[config.mk]
export PLATFORM = ihp-sg13g2
export DESIGN_NAME = shifter_pipe
export DESIGN_NICKNAME = d
export VERILOG_FILES = /design/src/rtl/shifter_pipe.sv
export SDC_FILE = /design/constraint.sdc
export NUM_CORES = 1
export LEC_CHECK = 0
export ABC_AREA = 1
export BUFFER_PORTS_ARGS = -buffer_cell sg13g2_buf_2
export CAP_MARGIN = 20
export CORE_MARGIN = 18
export CORE_UTILIZATION = 58
export CTS_CLUSTER_SIZE = 5
export DETAILED_ROUTE_END_ITERATION = 6
export GPL_TIMING_DRIVEN = 0
export HOLD_SLACK_MARGIN = 0.12
export PLACE_DENSITY = 0.83
export REMOVE_ABC_BUFFERS = 1
export SYNTH_ARGS = -nofsm -noshare
export SYNTH_HDL_FRONTEND = slang
export SYNTH_SLANG_ARGS = --single-unit
[constraint.sdc]
create_clock -name clk -period 1.7 [get_ports clk]
set_input_delay 0.085 -clock clk [delete_from_list [all_inputs] [get_ports clk]]
set_output_delay 0.085 -clock clk [all_outputs]
set_load 0.005 [all_outputs]
[src/rtl/shifter_pipe.sv]
// shifter_pipe: two-stage LSL/LSR/ASR/ROR/RRX shifter with valid/ready flow control and flush
module shifter_pipe #(
  parameter int WIDTH = 32,
  parameter int AMT_W = 8
) (
  input  logic             clk,
  input  logic             rst,
  input  logic             in_valid,
  output logic             in_ready,
  input  logic [WIDTH-1:0] in_data,
  input  logic [AMT_W-1:0] in_amt,
  input  logic [2:0]       in_mode,
  input  logic             in_cin,
  input  logic             flush,
  output logic             out_valid,
  input  logic             out_ready,
  output logic [WIDTH-1:0] out_data,
  output logic             out_cout
);
  localparam int LG = $clog2(WIDTH);
  logic               s1_v, s1_c, s2_v, s2_c, s2_adv, z, cout;
  logic [WIDTH-1:0]   s1_d, s2_d, ror, res;
  logic [AMT_W-1:0]   s1_a;
  logic [2:0]         s1_m;
  logic [LG-1:0]      r;
  logic [WIDTH:0]     lsl, lsr;
  logic signed [WIDTH:0] asr;
  assign s2_adv    = !s2_v || out_ready;
  assign in_ready  = !s1_v || s2_adv;
  assign out_valid = s2_v;
  assign out_data  = s2_d;
  assign out_cout  = s2_c;
  // the extra bit on each shift carries the last bit shifted out, i.e. the carry
  always_comb begin
    r    = s1_a[LG-1:0];
    z    = s1_a == '0;
    lsl  = {1'b0, s1_d} << s1_a;
    lsr  = {s1_d, 1'b0} >> s1_a;
    asr  = $signed({s1_d, 1'b0}) >>> s1_a;
    ror  = (s1_d >> r) | (s1_d << (WIDTH - int'(r)));
    res  = s1_m == 3'd4 ? {s1_c, s1_d[WIDTH-1:1]} :
           (s1_m > 3'd4 || z) ? s1_d :
           s1_m == 3'd0 ? lsl[WIDTH-1:0] :
           s1_m == 3'd1 ? lsr[WIDTH:1] :
           s1_m == 3'd2 ? asr[WIDTH:1] : ror;
    cout = s1_m == 3'd4 ? s1_d[0] :
           (s1_m > 3'd4 || z) ? s1_c :
           s1_m == 3'd0 ? lsl[WIDTH] :
           s1_m == 3'd1 ? lsr[0] :
           s1_m == 3'd2 ? asr[0] : ror[WIDTH-1];
  end
  always_ff @(posedge clk) begin
    if (rst) begin
      s1_v <= 1'b0;
      s2_v <= 1'b0;
      s2_d <= '0;
      s2_c <= 1'b0;
    end else if (flush) begin
      s1_v <= 1'b0;
      s2_v <= 1'b0;
    end else begin
      if (s2_adv) begin
        s2_v <= s1_v;
        if (s1_v) begin
          s2_d <= res;
          s2_c <= cout;
        end
      end
      if (in_ready) begin
        s1_v <= in_valid;
        if (in_valid) begin
          s1_d <= in_data;
          s1_a <= in_amt;
          s1_m <= in_mode;
          s1_c <= in_cin;
        end
      end
    end
  end
endmodule

==> results of run 1 <==
-- area by class of cell --
class | instances | area share
multi-input cells | 1434 | 0.516
repair buffers | 524 | 0.251
flip-flops and latches | 79 | 0.147
inverters | 127 | 0.0356
clock buffers | 17 | 0.0283
tie cells | 79 | 0.0217
clock inverters | 1 | 0.000206
-- kinds of logic (layout without fill, tap and decap cells) --
group | after synthesis | count (layout) | synth area share
xor+xnor | 3 | 3 | 0.00220
compound gates | 533 | 533 | 0.259
buf+inv | 290 | 669 | 0.163
mux | 13 | 13 | 0.0121
simple gates | 885 | 885 | 0.368
flops | 79 | 79 | 0.195
other cells | 1 | 79 | 0.000366
-- worst max-delay path: cells and delay by family, from the launching register on --
kind	cells	cell delay, ns
AOI/OAI and AO/OA	7	1.15
and+or+nand+nor	5	0.52
buffers and inverters	4	0.45
DFF	1	0.27
-- registers in the layout, summed over array words and instances (netlist names) --
name       count
out_cout       1
out_data      32
out_valid      1
s1_a           8
s1_c           1
s1_d          32
s1_m           3
s1_v           1
-- stage by stage --
stage	util	hold WS (ns)	setup WS (ns)	std cells	instance area (um2)
final	0.791	0.133	-0.905	2261	26500
after global routing	0.791	0.128	-0.764	2261	26500
after CTS	0.745	-0.0310	-0.320	2176	24900
after detailed placement	0.604	0.263	-1.66	2004	20200
after global placement	0.560	0.259	-2.97	1802	18700
after floorplan	-	0.135	-1.41	1719	18000
-- cell usage after synthesis (all sizes together) --
master,number
dfrbpq,79
nor3,32
and2,24
inv,127
a21oi,279
a221oi,11
or3,1
nand2b,40
nor2,178
xnor2,2
a21o,11
mux2,13
nand3b,1
nor2b,9
nand3,143
o21ai,201
nor4,1
nand2,449
nand4,3
and3,4
xor2,1
buf,163
a22oi,31
tiehi,1
-- power groups by stage --
stage / clock network (W) / registers [W] / logic (W)
final: 0.00215 / 0.00292 / 0.00888
after CTS: 0.00209 / 0.00287 / 0.00659
after global placement: 0 / 0.00305 / 0.00462
after floorplan: 0 / 0.00295 / 0.00329
after detailed placement: 0 / 0.00287 / 0.00516
after global routing: 0.00220 / 0.00292 / 0.00875
-- timing repair --
action	CTS	global route
resized for setup	436	171
hold buffers	48	2
endpoints found under the hold margin	48	2
setup buffers	121	91
setup endpoints to repair	77	60
pin swaps	135	145
-- final timing paths --
kind         slack (ns)            to          from
max               -0.91   out_data[9]       s1_a[7]
min                0.13  out_data[31]           rst
max reg2reg       -0.91   out_data[9]       s1_a[7]
min reg2reg        0.32  out_data[11]  out_data[11]
-- routing by layer --
layer | GRT usage | part of all wire
Metal5 | 0.0235 | 0.093
Metal2 | 0.464 | 0.30
Metal4 | 0.135 | 0.29
Metal3 | 0.290 | 0.31
==> out/qor.csv, run 1 <==
metric,value,unit
post-synthesis sequential area ratio,0.195,
GPL Wtd Cong,0.651,
kind of critical path,register to register,
Filler cells,942,
CP required,1.92,ns
startpoint types,register,
Pre-Repair DR Iteration Count,7,
PortBufs,83,
CTS tree,done,
setup_tns,-20.06,ns
initial antenna violation count,0,
vias in the first global route,15800,
CTS Buf Count,17,
fin. max-slew vios,0,
WL Metal2,30.6,mm
Reg power frac,0.209,
core box area,33400,um2
tap cells,0,
Die ar.,48700,um2
Int Pwr,0.00732,W
status,"finished, violations left",
via count,20000,
Post-Syn Area,19800,um2
synth warn,1,
routed len/inst,44.3,um
multi-input logic area,13700,um2
crit-path max cell delay,0.32,ns
Max Clk Rate,384,MHz
Residual DRC,250,
critical path cell sequence,"buf_8, nor2_2, buf_4, buf_4, inv_4, o21ai_1, o21ai_1, nand2_1, o21ai_1, o21ai_1, a21oi_1, nand2_2, o21ai_1, nand2_1, nand2_2, a21oi_2",
failing checks,"DRC, fanout limit, setup timing",
reg2reg path depth,16,
leading area contributor after synthesis,dfrbpq_1,
Avg Synthesized Cell Area,11.0,um2
area growth from synthesis to final layout,33.6,%
max-cap violations,0,
Ports,84,
Final Skew,0.0970,ns
period utilisation layout,1.53,
"commonest non-fill, non-tap cell in the layout",nand2_1,
library cells used by synthesis,38,
max-fanout violation count,1,
Most common cell on crit path,o21ai_1,
Reg area,3880,um2
die width,221,um
Rel. slew slack,0.850,
first-pass GRT wire length,120,mm
Mapped Cells,1804,
final setup margin,-0.905,ns
most frequent cells in the layout,"256 x nand2_1, 219 x buf_1, 213 x a21oi_1",
P per Cell Area,527,nW/um2
fin crit period,2.61,ns
clk slew on worst S/H paths,0.03,ns
# clock sinks,79,
routed wl Metal3,30.9,mm
n_diodes,0,
Detailed Place HPWL,52.7,mm
CTS max path bufs,2,
clock tree root driver cell,buf_8,
Clock Latency Late Sink,0.39,ns
Tot GR Track Use,0.220,
H-tree level count,4,
initial core utilization,0.592,
crit path DAT,2.82,ns
Worst Path Max Fanout,8,
final setup violation count,33,
gr ovfl total,0,
Routed WL,100,mm
"FF+latch count, synth",79,
largest net degree at the start of global routing,17,
die height,221,um
Final nets,2311,
Tot Pwr,0.0139,W
Final Hold Vio Count,0,
Iter 0 DRT Violations,4529,
share of cells above drive strength 1,0.300,
share of Yosys cell area claimed by the top area cell type,0.195,
Net Switching,0.00662,W
crit end category,register,
HP Class,primary input to register,
Leak Pwr,781,nW
Switching Share,0.475,
CP max stage cell,o21ai_1,
clock network fraction of design power,0.154,
Peak VDD IR,37300,uV
row cnt,48,
Combinational Power Share,0.637,
"top cells by area, synth","dfrbpq_1 20%, nand2_1 14%, a21oi_1 12%",
worst hold path stage count,4,
DR WL Metal4,29.4,mm
Final ANT Viol Nets,0,
Least-Margin Pin Slew,0.375,ns
drt via density,8.84,
RSZ-0062 raised after global routing,yes,
(Power assumes the default switching activity.)
==> run 2: changes to the inputs <==
--- a/config.mk
+++ b/config.mk
@@ -8,7 +8,6 @@
 export ABC_AREA = 1
 export BUFFER_PORTS_ARGS = -buffer_cell sg13g2_buf_2
 export CAP_MARGIN = 20
-export CORE_MARGIN = 18
 export CORE_UTILIZATION = 58
 export CTS_CLUSTER_SIZE = 5
 export DETAILED_ROUTE_END_ITERATION = 6
==> run 2 against run 1 <==
Against the previous run:
- the run still ends with DRC, fanout limit, setup timing unresolved
- worst hold slack got worse by 0.0041 ns
- fmax increased by 1.6%
- via count increased by 2.2%
- combinational power increased by 2.8%
- wire length increased by 4.6%
- non-clock buffer count increased by 21
- global-route usage increased by 0.61 points
- sequential share of layout area decreased by 0.21 points
- clock power about the same
- utilization increased by 1.2 points
- critical endpoint is now out_data[24]
- highest routed layer unchanged
==> out/qor.csv, run 2 (same netlist as run 1, synthesis figures left out) <==
metric,value,unit,change
initial antenna violation count,0,,unchanged
HP Class,primary input to register,,
n_diodes,0,,unchanged
Final Skew,0.131,ns,+0.0344 ns
Filler cells,860,,-8.7%
# clock sinks,79,,unchanged
busiest grt layer,Metal2,,
Worst Path Max Fanout,8,,unchanged
largest net degree at the start of global routing,17,,unchanged
Max Clk Rate,390,MHz,+1.6%
Final ANT Viol Nets,0,,unchanged
Metal4 Use GR,0.142,,+0.00682
share of cells above drive strength 1,0.308,,+0.00775
Tot GR Track Use,0.226,,+0.00611
Peak VDD IR,16900,uV,-55%
GR Layer Usage Metal3,0.303,,+0.0134
period utilisation layout,1.51,,-0.0239
first-pass GRT wire length,122,mm,+1.9%
CTS Buf Count,17,,unchanged
max-fanout violation count,1,,unchanged
Final Hold Vio Count,0,,unchanged
Tot Pwr,0.0142,W,+1.9%
H-tree level count,4,,unchanged
multi-input logic area,13700,um2,+0.57%
failing checks,"DRC, fanout limit, setup timing",,
Iter 0 DRT Violations,5219,,+15%
"commonest non-fill, non-tap cell in the layout",nand2_1,,
RSZ-0062 raised after global routing,yes,,
kind of critical path,register to register,,
routed len/inst,45.9,um,+3.6%
Pre-Repair DR Iteration Count,7,,unchanged
via count,20400,,+2.2%
CP required,1.91,ns,about the same
Detailed Place HPWL,52.6,mm,-0.20%
WL Metal2,32.1,mm,+4.9%
die height,220,um,-0.45%
Residual DRC,691,,+180%
Routed WL,105,mm,+4.6%
clock tree root driver cell,buf_8,,
startpoint types,register,,
die width,220,um,-0.45%
routed wl Metal3,32.3,mm,+4.3%
final setup margin,-0.864,ns,+0.0407 ns
vias in the first global route,16200,,+2.5%
DR WL Metal4,31.2,mm,+6.2%
gr ovfl total,0,,unchanged
Rel. slew slack,0.824,,-0.0267
Die ar.,48300,um2,-0.90%
max-cap violations,0,,unchanged
tap cells,0,,unchanged
PortBufs,83,,unchanged
most frequent cells in the layout,"246 x nand2_1, 231 x buf_1, 203 x nand2_2, 203 x a21oi_1, 201 x o21ai_1",,
status,"finished, violations left",,
Clock Latency Late Sink,0.41,ns,+0.02 ns
drt via density,8.96,,+1.3%
Ports,84,,unchanged
P per Cell Area,529,nW/um2,+0.45%
fin. max-slew vios,0,,unchanged
final setup violation count,34,,+3.0%
setup_tns,-23.41,ns,-3.35 ns
crit end category,register,,
fin crit period,2.56,ns,-0.0407 ns
Metal2 usage,0.476,,+0.0119
CTS max path bufs,2,,unchanged
GPL Wtd Cong,0.654,,+0.49%
initial core utilization,0.592,,unchanged
area growth from synthesis to final layout,35.6,%,
core box area,33400,um2,unchanged
Least-Margin Pin Slew,0.442,ns,+0.0670 ns
Leak Pwr,779,nW,-0.31%
Reg area,3880,um2,about the same
clk slew on worst S/H paths,0.04,ns,about the same
crit path DAT,2.78,ns,-0.04 ns
Final nets,2332,,+0.91%
row cnt,48,,unchanged
CTS tree,done,,
## run 2: cell types whose count changed in the layout (fill, tap and decap cells not counted), sizes merged
cell         delta
buf            +20
dlygate4sd3     +1
## run 2: where the power goes
| group | switching, W | internal (W) |
|---|---|---|
| Clock | 0.000704 | 0.00146 |
| Sequential | 0.000199 | 0.00272 |
| Combinational | 0.00589 | 0.00324 |
## run 2: critical path: stages, from the launching register on
cell      delay, ns
dfrbpq_2       0.29
buf_8          0.14
buf_16         0.08
xnor2_1        0.12
buf_4          0.16
buf_8          0.09
nand2_1        0.10
o21ai_1        0.08
buf_1          0.13
o21ai_1        0.12
o21ai_1        0.20
a22oi_1        0.11
nand3_1        0.07
nand2_1        0.13
o21ai_1        0.25
nand2_2        0.11
a21oi_2        0.10
## run 2: metal layers
| layer | part of all wire | up-vias |
|---|---|---|
| Metal2 | 0.31 | 8426 |
| Metal3 | 0.31 | 3562 |
| Metal5 | 0.089 | - |
| Metal4 | 0.30 | 1541 |
| Metal1 | - | 6912 |
## run 2: layout make-up
class                           instances  area share
Clock buffer                           17      0.0279
Clock inverter                          1    0.000203
Inverter                              127      0.0361
Multi-Input combinational cell       1434       0.512
Sequential cell                        79       0.145
Tie cell                               79      0.0214
Timing Repair Buffer                  545       0.258
## run 2: path summary, 6_finish.rpt
path	start	end	slack, ns	cells past startpoint
setup / recovery	s1_a[1]	out_data[24]	-0.86	16
hold / removal	rst	out_data[5]	0.13	4
hold reg to reg	out_data[12]	out_data[12]	0.32	2
setup reg to reg	s1_a[1]	out_data[24]	-0.86	16
## run 2: timing repair
| item | in CTS | in global routing |
|---|---|---|
| endpoints found under the setup margin | 77 | 63 |
| gates resized for setup | 447 | 188 |
| pin swaps | 140 | 147 |
| endpoints found under the hold margin | 48 | 0 |
| setup buffers | 136 | 98 |
| hold buffers | 51 | 0 |
## run 2: stage by stage
step | worst slack, ns | hold WS, ns | cell area, um2 | util | std cells
3_3_place_gp | -2.98 | 0.259 | 18700 | 0.560 | 1802
4_1_cts | -0.339 | 0.173 | 25200 | 0.753 | 2194
6_report | -0.864 | 0.129 | 26900 | 0.803 | 2282
2_1_floorplan | -1.41 | 0.135 | 18000 | - | 1719
3_5_place_dp | -1.65 | 0.263 | 20200 | 0.605 | 2008
5_1_grt | -0.767 | 0.0801 | 26900 | 0.803 | 2282
==> run 3: changes to the inputs <==
--- a/config.mk
+++ b/config.mk
@@ -8,12 +8,14 @@
 export ABC_AREA = 1
 export BUFFER_PORTS_ARGS = -buffer_cell sg13g2_buf_2
 export CAP_MARGIN = 20
-export CORE_UTILIZATION = 58
+export CELL_PAD_IN_SITES_DETAIL_PLACEMENT = 0
+export CELL_PAD_IN_SITES_GLOBAL_PLACEMENT = 1
+export CORE_UTILIZATION = 48
 export CTS_CLUSTER_SIZE = 5
 export DETAILED_ROUTE_END_ITERATION = 6
 export GPL_TIMING_DRIVEN = 0
 export HOLD_SLACK_MARGIN = 0.12
-export PLACE_DENSITY = 0.83
+export PLACE_DENSITY = 0.87
 export REMOVE_ABC_BUFFERS = 1
 export SYNTH_ARGS = -nofsm -noshare
 export SYNTH_HDL_FRONTEND = slang
==> constraint.sdc (replaced) <==
create_clock -name clk -period 2.9 [get_ports clk]
set_input_delay 0.145 -clock clk [delete_from_list [all_inputs] [get_ports clk]]
set_output_delay 0.145 -clock clk [all_outputs]
set_load 0.005 [all_outputs]
==> run 3 against run 2 <==
Against the previous run:
- the flow finishes with violations (fanout limit)
- power decreased by 56%
- largest power group unchanged
- clock power fell by 44%
- via count fell by 31%
==> out/qor.csv, run 3 (same netlist as run 1, synthesis figures left out) <==
metric,value,unit,change
initial core utilization,0.488,,-0.104
CP required,3.08,ns,+1.17 ns
Routed WL,67.7,mm,-35%
area growth from synthesis to final layout,10.6,%,
Ports,84,,unchanged
CTS max path bufs,2,,unchanged
post-place setup slack,-0.532,ns,+1.12 ns
Worst Path Max Fanout,8,,unchanged
crit end category,register,,
reg2reg path depth,22,,+6
clk slew on worst S/H paths,0.03,ns,about the same
Max Clk Rate,357,MHz,-8.3%
via count,14200,,-31%
crit-path max cell delay,0.23,ns,-0.06 ns
Final nets,2123,,-9.0%
failing checks,fanout limit,,
Tot GR Track Use,0.155,,-0.0717
Net Switching,0.00280,W,-59%
Worst Setup SP,s1_a[0],,
H-tree level count,4,,unchanged
fin. max-slew vios,0,,unchanged
row cnt,53,,+10%
routed len/inst,32.6,um,-29%
placed cell areas,20200,um2,-0.18%
vias in the first global route,13400,,-17%
Residual DRC,0,,-100%
last element of the critical path,out_data[21],,
CTS Buf Count,17,,unchanged
initial antenna violation count,0,,unchanged
drt via density,6.84,,-24%
PortBufs,83,,unchanged
Leak Pwr,1250,nW,+61%
Final Skew,0.0234,ns,-0.108 ns
Final Hold Vio Count,0,,unchanged
# clock sinks,79,,unchanged
Switching Share,0.448,,-0.0305
CP max stage cell,dfrbpq_1,,
period utilisation layout,0.965,,-0.544
Die ar.,56700,um2,+17%
RSZ-0062 raised after global routing,no,,
share of cells above drive strength 1,0.149,,-0.159
Pre-Repair DR Iteration Count,5,,-2
tap cells,0,,unchanged
critical path cell sequence,"buf_2, buf_2, nor2_2, inv_4, nor2_2, inv_4, nor2_2, nor2_1, buf_2, buf_2, inv_2, buf_1, buf_2, a21oi_1, o21ai_1, a21oi_1, nand2b_1, nand2_1, nand2_1, nand2_1, nand2_1, a21oi_1",,
status,"finished, violations left",,
Clock Latency Late Sink,0.31,ns,-0.10 ns
Worst R2R Start,s1_a[0],,
clock network fraction of design power,0.196,,+0.044
Detailed Place HPWL,56.1,mm,+6.6%
kind of critical path,register to register,,
clock tree root driver cell,buf_8,,
core box area,40600,um2,+21%
final setup margin,0.102,ns,+0.966 ns
gr ovfl total,0,,unchanged
max-cap violations,0,,unchanged
Top Family by Delay on Critical Path,buffers and inverters,,
first-pass GRT wire length,99.1,mm,-19%
"commonest non-fill, non-tap cell in the layout",nand2_1,,
startpoint types,register,,
"reg-to-reg slack, setup",0.10,ns,+0.97 ns
final non-filler cell area,21900,um2,-18%
WP depth,22,,+6
CTS tree,done,,
Peak VDD IR,16500,uV,-2.2%
Rel. slew slack,0.796,,-0.0278
Iter 0 DRT Violations,1606,,-69%
most frequent cells in the layout,"386 x nand2_1, 254 x a21oi_1, 201 x o21ai_1",,
die width,238,um,+8.3%
P per Cell Area,285,nW/um2,-46%
Final ANT Viol Nets,0,,unchanged
crit path DAT,2.98,ns,+0.20 ns
n_diodes,0,,unchanged
Combinational Power Share,0.535,,-0.107
die height,238,um,+8.3%
max-fanout violation count,1,,unchanged
Post-Place Cells,2003,,-0.25%
Non-Filler Instances,2073,,-9.2%
WHS,0.304,ns,+0.175 ns
fin crit period,2.80,ns,+0.234 ns
Int Pwr,0.00345,W,-53%
GPL Wtd Cong,0.627,,-4.1%
largest net degree at the start of global routing,17,,unchanged
Least-Margin Pin Slew,0.512,ns,+0.0697 ns
final setup violation count,0,,-100%
Most common cell on crit path,buf_2,,
Reg power frac,0.269,,+0.063
HP Class,register to register,,
CP bufs+invs,9,,+4
Worst R2R End,out_data[21],,
## run 3: cell types whose count changed in the layout (fill, tap and decap cells not counted), moves of 48 or more
cell     delta
a21oi_2    -51
a21oi_1    +51
nand2_1   +140
nand2_2   -140
buf_1      -72
buf_8      -48
## run 3: how the worst min path moves through the flow
stage                       startpoint      endpoint  slack (ns)  cells past startpoint
after CTS                  out_data[0]   out_data[0]        0.31                      2
final                      out_data[0]   out_data[0]        0.30                      2
after floorplan                    rst      out_cout        0.19                      1
after global routing       in_data[30]      s1_d[30]        0.30                      4
after global placement            s1_v     out_valid        0.29                      2
after detailed placement  out_data[23]  out_data[23]        0.30                      2
## run 3: worst register-to-register path, stage by stage, from the launching register on
cell	delay (ns)
dfrbpq_1	0.23
buf_2	0.17
buf_2	0.18
nor2_2	0.09
inv_4	0.05
nor2_2	0.08
inv_4	0.05
nor2_2	0.04
nor2_1	0.15
buf_2	0.20
buf_2	0.18
inv_2	0.06
buf_1	0.20
buf_2	0.19
a21oi_1	0.14
o21ai_1	0.11
a21oi_1	0.10
nand2b_1	0.08
nand2_1	0.12
nand2_1	0.10
nand2_1	0.06
nand2_1	0.05
a21oi_1	0.06
## run 3: layer usage
metal	up-vias	GRT usage	routed length [um]
Metal1	6488	-	-
Metal2	6359	0.345	26200
Metal3	1218	0.247	30000
Metal4	107	0.0333	10100
Metal5	-	0.00573	1380
## run 3: power groups by stage
stage | logic (W) | registers [W] | clock network, W
2_1_floorplan | 0.00193 | 0.00173 | 0
3_3_place_gp | 0.00281 | 0.00180 | 0
3_5_place_dp | 0.00310 | 0.00168 | 0
4_1_cts | 0.00317 | 0.00168 | 0.00124
5_1_grt | 0.00356 | 0.00169 | 0.00129
6_report | 0.00335 | 0.00168 | 0.00122
## run 3: cell type report
| cell class | count | area (um2) |
|---|---|---|
| Tie cell | 79 | 573 |
| Timing Repair Buffer | 336 | 3150 |
| Clock inverter | 1 | 5.44 |
| Sequential cell | 79 | 3870 |
| Multi-Input combinational cell | 1434 | 12700 |
| Inverter | 127 | 836 |
| Fill cell | 2551 | 18700 |
| Clock buffer | 17 | 749 |
## run 3: through the flow
| stage | TNS [ns] | util | total power [W] |
|---|---|---|---|
| CTS | 0 | 0.538 | 0.00609 |
| floorplan | -3.71 | - | 0.00366 |
| detailed placement | -10.56 | 0.498 | 0.00478 |
| global route | 0 | 0.540 | 0.00655 |
| finish | 0 | 0.540 | 0.00625 |
| global placement | -114.09 | 0.462 | 0.00461 |
## run 3: timing repair
action	4_1_cts	5_1_grt
endpoints found under the hold margin	48	0
setup buffers	5	1
hold buffers	49	0
endpoints found under the setup margin	33	35
pin swaps	4	2
gates resized for setup	29	26
